### config.mk
export PLATFORM = ihp-sg13g2
export DESIGN_NAME = fft16_seq_ctrl
export DESIGN_NICKNAME = d
export VERILOG_FILES = /design/src/rtl/fft16_pkg.sv /design/src/rtl/fft16_seq_ctrl_butterfly.sv /design/src/rtl/fft16_seq_ctrl.sv
export SDC_FILE = /design/constraint.sdc
export NUM_CORES = 2
export LEC_CHECK = 0
export ABC_AREA = 1
export BUFFER_PORTS_ARGS = -buffer_cell sg13g2_buf_2
export CAP_MARGIN = 20
export CORE_AREA = 25 25 764 582
export CTS_BUF_LIST = sg13g2_buf_4 sg13g2_buf_8
export DETAILED_ROUTE_END_ITERATION = 7
export DIE_AREA = 0 0 789 607
export GPL_TIMING_DRIVEN = 0
export PLACE_DENSITY = 0.59
export SLEW_MARGIN = 10
export SYNTH_ARGS = -nofsm -noshare
export SYNTH_HDL_FRONTEND = slang
export SYNTH_SLANG_ARGS = --single-unit
export TNS_END_PERCENT = 50
### constraint.sdc
create_clock -name clk -period 8.9 [get_ports clk]
set_clock_uncertainty 0.05 [all_clocks]
set_input_delay 1.78 -clock clk [delete_from_list [all_inputs] [get_ports clk]]
set_output_delay 1.78 -clock clk [all_outputs]
set_load 0.005 [all_outputs]
### src/rtl/fft16_pkg.sv
// ---------------------------------------------------------------------------
// fft16_pkg
// Shared definitions for the 16-point radix-2 DIF FFT sequencer:
//   state_t        : sequencer states IDLE / LOAD / CALC / OUT
//   N, LOG2N       : transform size and address width
//   W_REAL, W_IMAG : twiddle factors W^k = cos(2*pi*k/16) - j*sin(2*pi*k/16),
//                    k = 0..7, as signed Q16 values in 32 bits
//   bitrev4()      : 4-bit bit reversal, maps a frequency bin to its
//                    memory slot after the in-place DIF passes
// ---------------------------------------------------------------------------
package fft16_pkg;

  typedef enum logic [1:0] {
    IDLE,
    LOAD,
    CALC,
    OUT
  } state_t;

  localparam int N     = 16;
  localparam int LOG2N = 4;

  // Q16 cosines, rounded to nearest: 65536, 60547, 46341, 25080, 0, ...
  localparam logic signed [31:0] W_REAL [0:7] = '{
    32'sh0001_0000, 32'sh0000_EC83, 32'sh0000_B505, 32'sh0000_61F8,
    32'sh0000_0000, 32'shFFFF_9E08, 32'shFFFF_4AFB, 32'shFFFF_137D
  };

  // Q16 negated sines: 0, -25080, -46341, -60547, -65536, ...
  localparam logic signed [31:0] W_IMAG [0:7] = '{
    32'sh0000_0000, 32'shFFFF_9E08, 32'shFFFF_4AFB, 32'shFFFF_137D,
    32'shFFFF_0000, 32'shFFFF_137D, 32'shFFFF_4AFB, 32'shFFFF_9E08
  };

  function automatic logic [3:0] bitrev4(input logic [3:0] v);
    return {v[0], v[1], v[2], v[3]};
  endfunction

endpackage

### src/rtl/fft16_seq_ctrl_butterfly.sv
// ---------------------------------------------------------------------------
// butterfly_base_16bits
// Combinational radix-2 DIF butterfly on 16-bit signed complex data.
//   x_real/x_imag, y_real/y_imag : input pair (signed 16-bit)
//   w_real/w_imag                : twiddle factor, signed Q16 in 32 bits
//   a_real/a_imag                : upper 16 bits of (X + Y) * 2^16
//   b_real/b_imag                : upper 16 bits of (X - Y) * W
// All arithmetic wraps at 32 bits; there is no saturation.
// Build option: FFT16_ROUND_EN adds 0x0000_8000 to each 32-bit result before
// the upper half is taken (round half up); otherwise results are truncated.
// ---------------------------------------------------------------------------
module butterfly_base_16bits (
  input  logic signed [15:0] x_real,
  input  logic signed [15:0] x_imag,
  input  logic signed [15:0] y_real,
  input  logic signed [15:0] y_imag,
  input  logic signed [31:0] w_real,
  input  logic signed [31:0] w_imag,
  output logic signed [15:0] a_real,
  output logic signed [15:0] a_imag,
  output logic signed [15:0] b_real,
  output logic signed [15:0] b_imag
);

`ifdef FFT16_ROUND_EN
  localparam logic [31:0] RND = 32'h0000_8000;
`else
  localparam logic [31:0] RND = 32'h0000_0000;
`endif

  logic signed [16:0] dif_r;
  logic signed [16:0] dif_i;
  logic signed [31:0] prod_r;
  logic signed [31:0] prod_i;
  logic        [31:0] b_r32;
  logic        [31:0] b_i32;

  // The sum path is (X+Y) placed in the upper half with a zero lower half, so
  // adding the rounding constant can never carry into bits [31:16]; the upper
  // half is simply the wrapped 16-bit sum in both build variants.
  // The difference path keeps 17 bits so the complex multiply sees the exact
  // difference; only the low 32 bits of each product matter, so the products
  // are formed directly at 32 bits.
  always_comb begin
    a_real = x_real + y_real;
    a_imag = x_imag + y_imag;
    dif_r  = 17'(x_real) - 17'(y_real);
    dif_i  = 17'(x_imag) - 17'(y_imag);
    prod_r = 32'(dif_r) * w_real - 32'(dif_i) * w_imag;
    prod_i = 32'(dif_r) * w_imag + 32'(dif_i) * w_real;
    b_r32  = prod_r + RND;
    b_i32  = prod_i + RND;
    b_real = 16'(b_r32 >> 16);
    b_imag = 16'(b_i32 >> 16);
  end

endmodule

### src/rtl/fft16_seq_ctrl.sv
// ---------------------------------------------------------------------------
// fft16_seq_ctrl
// Sequencer for a 16-point radix-2 DIF FFT built on one shared
// butterfly_base_16bits. Loads 16 complex samples, runs 4 stages x 8
// butterflies in place (one per cycle), then streams 16 results out.
// Ports:
//   clk, rst_n            : clock (rising edge), async active-low reset
//   din_valid/din_ready   : input handshake; din_real/din_imag signed samples
//   dout_valid/dout_ready : output handshake; dout_real/dout_imag results
//   dout_idx              : frequency bin of the result on dout_*
//   done                  : one-cycle pulse when bin 15 is accepted
// Parameters:
//   DATA_W     : sample width, only 16 is supported
//   BITREV_OUT : 0 natural bin order, 1 raw memory (bit-reversed) order
// Build option: FFT16_ROUND_EN enables rounding inside the butterfly.
// ---------------------------------------------------------------------------
module fft16_seq_ctrl
  import fft16_pkg::*;
#(
  parameter int DATA_W     = 16,
  parameter bit BITREV_OUT = 1'b0
) (
  input  logic                     clk,
  input  logic                     rst_n,
  input  logic                     din_valid,
  output logic                     din_ready,
  input  logic signed [DATA_W-1:0] din_real,
  input  logic signed [DATA_W-1:0] din_imag,
  output logic                     dout_valid,
  input  logic                     dout_ready,
  output logic signed [DATA_W-1:0] dout_real,
  output logic signed [DATA_W-1:0] dout_imag,
  output logic [3:0]               dout_idx,
  output logic                     done
);

  state_t state;
  state_t state_next;

  logic [LOG2N-1:0] in_cnt;
  logic [LOG2N-1:0] out_idx;
  logic [LOG2N:0]   calc_cnt;

  logic signed [DATA_W-1:0] mem_real [0:N-1];
  logic signed [DATA_W-1:0] mem_imag [0:N-1];

  logic             in_fire;
  logic             out_fire;
  logic [1:0]       stage;
  logic [2:0]       bfly;
  logic [LOG2N-1:0] top_addr;
  logic [LOG2N-1:0] bot_addr;
  logic [2:0]       tw_idx;
  logic [LOG2N-1:0] out_addr;

  logic signed [DATA_W-1:0] a_real;
  logic signed [DATA_W-1:0] a_imag;
  logic signed [DATA_W-1:0] b_real;
  logic signed [DATA_W-1:0] b_imag;

  // State register; an asserted reset abandons whatever frame is in flight.
  always_ff @(posedge clk or negedge rst_n) begin
    if (!rst_n) begin
      state <= IDLE;
    end else begin
      state <= state_next;
    end
  end

  // Next-state and handshake decode. Sample 0 is taken in IDLE on the same
  // edge that moves to LOAD, so LOAD leaves after the 16th accepted sample.
  // done is the acceptance of bin 15, which is also the exit from OUT.
  always_comb begin
    state_next = state;
    din_ready  = 1'b0;
    dout_valid = 1'b0;
    case (state)
      IDLE: begin
        din_ready = 1'b1;
        if (din_valid) state_next = LOAD;
      end
      LOAD: begin
        din_ready = 1'b1;
        if (din_valid && in_cnt == 4'd15) state_next = CALC;
      end
      CALC: begin
        if (calc_cnt == 5'd31) state_next = OUT;
      end
      OUT: begin
        dout_valid = 1'b1;
        if (dout_ready && out_idx == 4'd15) state_next = IDLE;
      end
      default: state_next = IDLE;
    endcase
    in_fire  = din_valid & din_ready;
    out_fire = dout_valid & dout_ready;
    done     = out_fire && (out_idx == 4'd15);
  end

  // Butterfly addressing. calc_cnt is {stage, butterfly}; the group base is
  // (k >> (3-s)) * 2 * span and the offset k & (span-1), which for each stage
  // reduces to inserting a zero at the span bit position of k. The twiddle
  // index is the offset scaled by 2^s.
  always_comb begin
    stage    = calc_cnt[4:3];
    bfly     = calc_cnt[2:0];
    top_addr = '0;
    tw_idx   = '0;
    case (stage)
      2'd0: begin
        top_addr = {1'b0, bfly};
        tw_idx   = bfly;
      end
      2'd1: begin
        top_addr = {bfly[2], 1'b0, bfly[1:0]};
        tw_idx   = {bfly[1:0], 1'b0};
      end
      2'd2: begin
        top_addr = {bfly[2:1], 1'b0, bfly[0]};
        tw_idx   = {bfly[0], 2'b00};
      end
      default: begin
        top_addr = {bfly, 1'b0};
        tw_idx   = 3'd0;
      end
    endcase
    bot_addr = top_addr | (4'd8 >> stage);
  end

  butterfly_base_16bits u_bfly (
    .x_real (mem_real[top_addr]),
    .x_imag (mem_imag[top_addr]),
    .y_real (mem_real[bot_addr]),
    .y_imag (mem_imag[bot_addr]),
    .w_real (W_REAL[tw_idx]),
    .w_imag (W_IMAG[tw_idx]),
    .a_real (a_real),
    .a_imag (a_imag),
    .b_real (b_real),
    .b_imag (b_imag)
  );

  // Sample, butterfly and output counters. Each wraps to zero exactly at the
  // end of its phase, so the next frame always starts from a clean count.
  always_ff @(posedge clk or negedge rst_n) begin
    if (!rst_n) begin
      in_cnt   <= '0;
      calc_cnt <= '0;
      out_idx  <= '0;
    end else begin
      if (in_fire)       in_cnt   <= in_cnt + 4'd1;
      if (state == CALC) calc_cnt <= calc_cnt + 5'd1;
      if (out_fire)      out_idx  <= out_idx + 4'd1;
    end
  end

  // Working buffer. Loading and butterfly write-back never overlap because
  // din_ready is low during CALC; each butterfly result lands on its own
  // top/bottom slots at the end of its cycle.
  always_ff @(posedge clk or negedge rst_n) begin
    if (!rst_n) begin
      for (int i = 0; i < N; i++) begin
        mem_real[i] <= '0;
        mem_imag[i] <= '0;
      end
    end else if (in_fire) begin
      mem_real[in_cnt] <= din_real;
      mem_imag[in_cnt] <= din_imag;
    end else if (state == CALC) begin
      mem_real[top_addr] <= a_real;
      mem_imag[top_addr] <= a_imag;
      mem_real[bot_addr] <= b_real;
      mem_imag[bot_addr] <= b_imag;
    end
  end

  // Output read. DIF leaves bins bit-reversed in memory, so natural order
  // reads slot bitrev4(idx). Data is forced to zero outside OUT.
  always_comb begin
    out_addr  = BITREV_OUT ? out_idx : bitrev4(out_idx);
    dout_idx  = out_idx;
    dout_real = dout_valid ? mem_real[out_addr] : '0;
    dout_imag = dout_valid ? mem_imag[out_addr] : '0;
  end

endmodule

-- Word-level counts from Yosys, hierarchy flattened
Memories as Yosys holds them, arrays and structs flattened.
Cells that the tools add are included.
- shifts and indexed selects: 1
- equal/unequal tests: 12
- add/subtract/negate cells: 9
- bitwise logic cells: 8
- multiply operators: 4
- reduce and logical (&&, ||, !) cells: 11
- magnitude comparators: 8
- muxes and demuxes: 49
- operators with widths (operator ; number):
    256-bit bitwise mux ; 6
    256-bit two-way mux ; 4
    16-bit binary-select mux with 4-bit select ; 6
    16-bit two-way mux ; 17
    16-bit demux with 4-bit select ; 3
    17-bit by 32-bit multiplier with 32-bit output ; 4
    32-bit two-way mux ; 4
    16-bit by 16-bit subtractor with 17-bit output ; 2
    16-bit adder ; 2
    32-bit adder ; 1
    32-bit subtractor ; 1
    5-bit greater-or-equal comparator (second input constant) ; 4
    4-bit inverter with 5-bit output ; 4
    5-bit by 1-bit < comparator with 1-bit output (second input constant) ; 3
    4-bit one-hot mux with 3 select lines ; 1
    3-bit one-hot mux with 3 select lines ; 1
    4-bit by 1-bit adder with 4-bit output (second input constant) ; 2
    4-bit == test (second input constant) ; 2
    2-bit two-way mux ; 4
    2-bit != test (second input constant) ; 4
    2-bit one-hot mux with 4 select lines ; 1
    2-bit == test (second input constant) ; 3
    1-bit logical AND ; 6
    5-bit by 1-bit adder with 5-bit output (second input constant) ; 1
    12 further kinds ; 16
- memories kept: 2
- logic and storage cells: 140
- ROM bits: 512
- register bits after elaboration: 527
- memories (name ; words ; bits a word ; read ports ; clocked after Yosys merged registers in ; write ports ; line ; RTL):
    (name not given) ; 8 ; 32 ; 1 ; 0 ; 0 ; fft16_seq_ctrl.sv:136 ; .w_imag (W_IMAG[tw_idx]),
    (name not given) ; 8 ; 32 ; 1 ; 0 ; 0 ; fft16_seq_ctrl.sv:135 ; .w_real (W_REAL[tw_idx]),

-- Depth between registers and ports, before layout
- word-level depth: 13
- gate-level depth with buffers: 104
- gate-level depth less buffers: 95

-- Hierarchy
A second synthesis with hierarchy kept.
- cell total of the unflattened synthesis: 19181
- area total of the unflattened synthesis: 197589.6 um2
- by module, submodules not included (module ; area an instance (um2) ; cells an instance ; instances ; seq. area each (um2)):
    butterfly_base_16bits ; 106288.0 ; 10896 ; 1 ; 0.0
    fft16_seq_ctrl ; 91301.6 ; 8285 ; 1 ; 25817.1

-- Worst setup path after synthesis
OpenSTA, ideal clock, no wires.
- path type: flip-flop to flip-flop
- from: register calc_cnt[4]
- to: register mem_real[223] (netlist name)
- setup time: 0.121 ns
- path buffers: 19
- cell stages (with the launch flop): 77
- arrival time: 6.272 ns
- period minus slack after synthesis: 6.443 ns
- path slack: 2.457 ns
- cell sequence: dfrbpq_1 -> buf_16 -> nor2_2 -> nor2_2 -> buf_8 -> nand2_2 -> buf_16 -> nand2_2 -> buf_8 -> inv_8 -> buf_16 -> buf_16 -> buf_8 -> buf_8 -> buf_4 -> buf_8 -> a221oi_1 -> inv_1 -> (+41 left out) -> nand3_1 -> nand2_2 -> nand3_1 -> nand2_2 -> nand2_2 -> nand2_2 -> nand2_2 -> nand2_2 -> nand2_2 -> nand2_2 -> nand2_2 -> nand3_1 -> buf_8 -> buf_16 -> nand3_1 -> nand2_2 -> nand2_2 -> a21oi_2
- cells in the longest elaborated chain, start to end: 13
- RTL lines (what ; line ; RTL):
    from (decl) ; fft16_seq_ctrl.sv:42 ; logic [LOG2N:0] calc_cnt;
    from (signal assigned) ; fft16_seq_ctrl.sv:152 ; if (state == CALC) calc_cnt <= calc_cnt + 5'd1;
    2-bit == test (tied with other cells) ; fft16_seq_ctrl.sv:109 ; case (stage)
    4-bit one-hot mux with 3 select lines ; fft16_seq_ctrl.sv:109 ;
    4-bit bitwise OR ; fft16_seq_ctrl.sv:127 ; bot_addr = top_addr | (4'd8 >> stage);
    4-bit inverter with 5-bit output (implied by the code) ; fft16_seq_ctrl.sv:133, fft16_seq_ctrl.sv:134, fft16_seq_ctrl.sv:172 ;
    16-bit binary-select mux with 4-bit select (on tied branches) ; fft16_seq_ctrl.sv:133, fft16_seq_ctrl.sv:134 ;
    16-bit two-way mux (on tied branches) (2 in a row) ; fft16_seq_ctrl.sv:133, fft16_seq_ctrl.sv:134 ;
    16-bit by 16-bit subtractor with 17-bit output (on tied branches) ; fft16_seq_ctrl_butterfly.sv:47, fft16_seq_ctrl_butterfly.sv:48 ;
    17-bit by 32-bit multiplier with 32-bit output ; fft16_seq_ctrl_butterfly.sv:49 ; prod_r = 32'(dif_r) * w_real - 32'(dif_i) * w_imag;
    32-bit subtractor ; fft16_seq_ctrl_butterfly.sv:49 ;
    256-bit bitwise mux (*) ; fft16_seq_ctrl.sv:172 ; mem_real[bot_addr] <= b_real;
    256-bit two-way mux (*) ; fft16_seq_ctrl.sv:169 ; end else if (state == CALC) begin
    256-bit two-way mux (*) ; fft16_seq_ctrl.sv:166 ; end else if (in_fire) begin
    to (signal, indexed assignment) ; fft16_seq_ctrl.sv:167 ; mem_real[in_cnt] <= din_real;
    to (signal, indexed assignment) ; fft16_seq_ctrl.sv:170 ; mem_real[top_addr] <= a_real;
    to (signal, indexed assignment) ; fft16_seq_ctrl.sv:172 ;
    to (decl) ; fft16_seq_ctrl.sv:44 ; logic signed [DATA_W-1:0] mem_real [0:N-1];
Mark *: on every way between the ends. The rest lies on a longest branch, timed or not. The select of a mux whose other input is x is not followed.
A chain may end at the register's enable or synchronous reset.

-- Worst setup path after layout
- from: register calc_cnt[4]
- to: register mem_imag[220] (netlist name)
- cells in the longest elaborated chain, start to end: 13
- RTL lines (what ; line ; RTL):
    2-bit == test (tied with other cells) ; fft16_seq_ctrl.sv:109 ;
    4-bit one-hot mux with 3 select lines ; fft16_seq_ctrl.sv:109 ;
    4-bit bitwise OR ; fft16_seq_ctrl.sv:127 ;
    4-bit inverter with 5-bit output (implied by the code) ; fft16_seq_ctrl.sv:133, fft16_seq_ctrl.sv:134, fft16_seq_ctrl.sv:173 ;
    16-bit binary-select mux with 4-bit select (on tied branches) ; fft16_seq_ctrl.sv:133, fft16_seq_ctrl.sv:134 ;
    16-bit two-way mux (on tied branches) (2 in a row) ; fft16_seq_ctrl.sv:133, fft16_seq_ctrl.sv:134 ;
    16-bit by 16-bit subtractor with 17-bit output (on tied branches) ; fft16_seq_ctrl_butterfly.sv:47, fft16_seq_ctrl_butterfly.sv:48 ;
    17-bit by 32-bit multiplier with 32-bit output ; fft16_seq_ctrl_butterfly.sv:50 ; prod_i = 32'(dif_r) * w_imag + 32'(dif_i) * w_real;
    32-bit adder ; fft16_seq_ctrl_butterfly.sv:50 ;
    256-bit bitwise mux (*) ; fft16_seq_ctrl.sv:173 ; mem_imag[bot_addr] <= b_imag;
    256-bit two-way mux (*) ; fft16_seq_ctrl.sv:169 ;
    256-bit two-way mux (*) ; fft16_seq_ctrl.sv:166 ;
    to (signal, indexed assignment) ; fft16_seq_ctrl.sv:168 ; mem_imag[in_cnt] <= din_imag;
    to (signal, indexed assignment) ; fft16_seq_ctrl.sv:171 ; mem_imag[top_addr] <= a_imag;
    to (signal, indexed assignment) ; fft16_seq_ctrl.sv:173 ;
    to (decl) ; fft16_seq_ctrl.sv:45 ; logic signed [DATA_W-1:0] mem_imag [0:N-1];
Marked as above.

==> results_dict.tcl <==
set metrics [dict create \
    boundary_pin_count 75 \
    max_cap_viol_count 0 \
    max_slew.worst_pin.slew_ns 1.05 \
    grt_setup_unrepaired "true" \
    overflow 0 \
    synth.yosys.warnings 1 \
    synth_top_cells_by_count "nand2_1 (2744), a21oi_1 (1511), inv_1 (1476), nor2_1 (1241), buf_1 (1049)" \
    final_min_period_over_clock_period_pct 104 \
    grt_first_pass_wirelength_mm 1140 \
    cp_startpoint "calc_cnt[4]" \
    htree_num_levels 4 \
    grt_antenna_before_repair 37 \
    dieWidth_um 789 \
    layout_setup_ws_ns -0.347 \
    grt_pass1_vias 112821 \
    r2r_slack_ns -0.35 \
    drive_above_1_share_pct 9.50 \
    crit_path_max_incr_delay_ns 0.67 \
    kind_of_path_behind_the_tightest_hold_check "reg -> reg" \
    numClockSinks 527 \
    nNetsFinal 16828 \
    clk_latency_ns 0.48 \
    worst_hold_startpoint "mem_real[236]" \
    place.gp.congestion 0.832 \
    r2r_cells 77 \
    globalRouteTotalUtil_pct 23.0 \
    fanout_violations 1 \
    layout-area-overhead-vs-synth_pct 10.8 \
    dieArea_mm2 0.479 \
    startpoint_type "register" \
    post-dp-hpwl_mm 764 \
    ys_types 39 \
    root_buffer "buf_8" \
    postSynthNetCount 15395 \
    endpoint_kind "register" \
    slew_viol_final 0 \
    synth_top_area_share_pct 15.8 \
    post_synth.cell_area_avg_um2 10.6 \
    route.detailed.vias_per_inst 7.43 \
    critPathArrivalTime_ns 9.51 \
    post_synth_main_area_contributors "dfrbpq_1 (16%), nand2_1 (12%), xnor2_1 (9.2%)" \
    setup_tns_ns -26.06 \
    clk_pin_slew_worst_paths_ns 0.04 \
    count_of_buffers_inserted_at_the_top_level_ports 65 \
    largest_net_degree_at_the_start_of_global_routing 17 \
    violations "fanout limit, setup timing" \
    yosys.cell_count.top_type "nand2_1" \
    yosysSeqAreaShare_pct 15.8 \
    timing.critical_path.slowest_stage_cell "buf_1" \
    drtIter0Drc 18155 \
    synth_cells 15359 \
    die_height_um 607 \
    crit_top_cell "buf_1" \
    timing.final.hold_violations 0 \
    worstHoldEndpoint "mem_real[236]" \
    postSynth.topFlopCell "dfrbpq_1" \
    vias_post_dr 125046 \
    finalWirelength_mm 901 \
    max_slew_margin_pct 58.0 \
    drt-wirelength-per-cell_um 53.6 \
    start_util_pct 40.0 \
    firstDrtPassIters 7 \
    min_period_ns 9.25 \
    detail_route.drc_violations 0 \
    syn-cell-area_mm2 0.163 \
    clk_path_buf_depth 3 \
    synthDominantAreaCellType "dfrbpq_1" \
    outcome "complete, but fails checks" \
    route.antenna.remaining_nets 0 \
    min_path_cells 2 \
    fmax_mhz 108 \
    crit-reg2reg-capture "mem_imag[220]" \
    num-fill-cells 26909 \
    num_tap_cells 0 \
    critPathKind "reg -> reg" \
    critical_path.reg2reg.startpoint "calc_cnt[4]" \
    worstPathRequired_ns 9.16 \
    register_bit_count_reported_by_yosys 527 \
    setup-violations-final 182 \
    multi_input_area_mm2 0.114 \
    floorplan.core_area_mm2 0.407 \
    clock_tree_from_tritoncts "built" \
    timing.critical_path.fanout_max 8 \
    placementRows 146 \
    seq_area_mm2 0.0258 \
    tritoncts.num_buffers 83 \
]
timing repair:
item | 4_1_cts | 5_1_grt
pin swaps | 137 | 268
setup endpoints to repair | 485 | 475
setup buffers | 222 | 220
gates resized for setup | 445 | 369
hold buffers | 0 | 0
critical path: cells and delay by family (launching register included):
kind / cells / cell delay (ns)
buffers and inverters: 33 / 3.86
xor gates and xnor gates: 11 / 1.83
AOI/OAI and AO/OA: 8 / 1.08
and+or+nand+nor: 25 / 2.00
DFF: 1 / 0.21
how the worst max path moves through the flow:
stage	slack [ns]	end
detailed placement	-5.76	mem_imag[220]
floorplan	2.46	mem_real[223]
global route	-0.47	mem_real[207]
finish	-0.35	mem_imag[220]
global placement	-0.93	mem_real[9]
CTS	-0.34	mem_real[207]
final cells by class:
cell class	instances	area share, %
Buffer	1484	8.81
Inverter	1545	4.82
Antenna cell	14	0.0422
Sequential cell	527	14.3
Clock inverter	1	0.00301
Multi-Input combinational cell	11791	63.3
Clock buffer	97	1.27
Timing Repair Buffer	1360	7.46
layout by cell type, fill, tap and decap left out, drive strengths merged, types with 102 or more instances in the layout:
cell type	instances
a21oi	1548
nand2	3029
a21o	185
nand2b	521
dfrbpq	527
nor2	1305
a221oi	102
and2	215
inv	1546
a22oi	913
xnor2	1034
nand3	814
o21ai	879
nor2b	321
xor2	697
buf	2933
sequential cells by signal, summed over array words and instances, names as in the netlist:
signal,count
state,2
mem_real,256
mem_imag,256
dout_idx,4
calc_cnt,5
in_cnt,4
metal layers:
layer   track usage (%)  wire [µm]
Metal2             33.3     237000
Metal3             39.2     385000
Metal4             7.51     136000
Metal5             11.0     143000
cell families (layout without fill, tap and decap cells):
group,after synthesis,in the layout,synth area share [%]
mux,2,2,0.0223
flops,527,527,15.8
simple gates,6431,6431,32.0
buf+inv,3041,4487,14.6
compound gates,3627,3627,22.1
other cells,0,14,0
xor+xnor,1731,1731,15.4
through the flow:
| step | hold WS, ns | utilization, % | setup WS, ns | cells | instance area, µm² |
|---|---|---|---|---|---|
| global placement | 0.248 | 40.2 | -0.928 | 15424 | 164000 |
| CTS | 0.259 | 43.3 | -0.340 | 16598 | 177000 |
| detailed placement | 0.246 | 41.7 | -5.76 | 16280 | 170000 |
| floorplan | 0.231 | - | 2.46 | 15359 | 163000 |
| finish | 0.266 | 44.3 | -0.347 | 16819 | 181000 |
| global route | 0.294 | 44.3 | -0.467 | 16816 | 181000 |
Power is not shown: default switching activity piles up to over one toggle a cycle in this logic, so the estimate is an artifact.
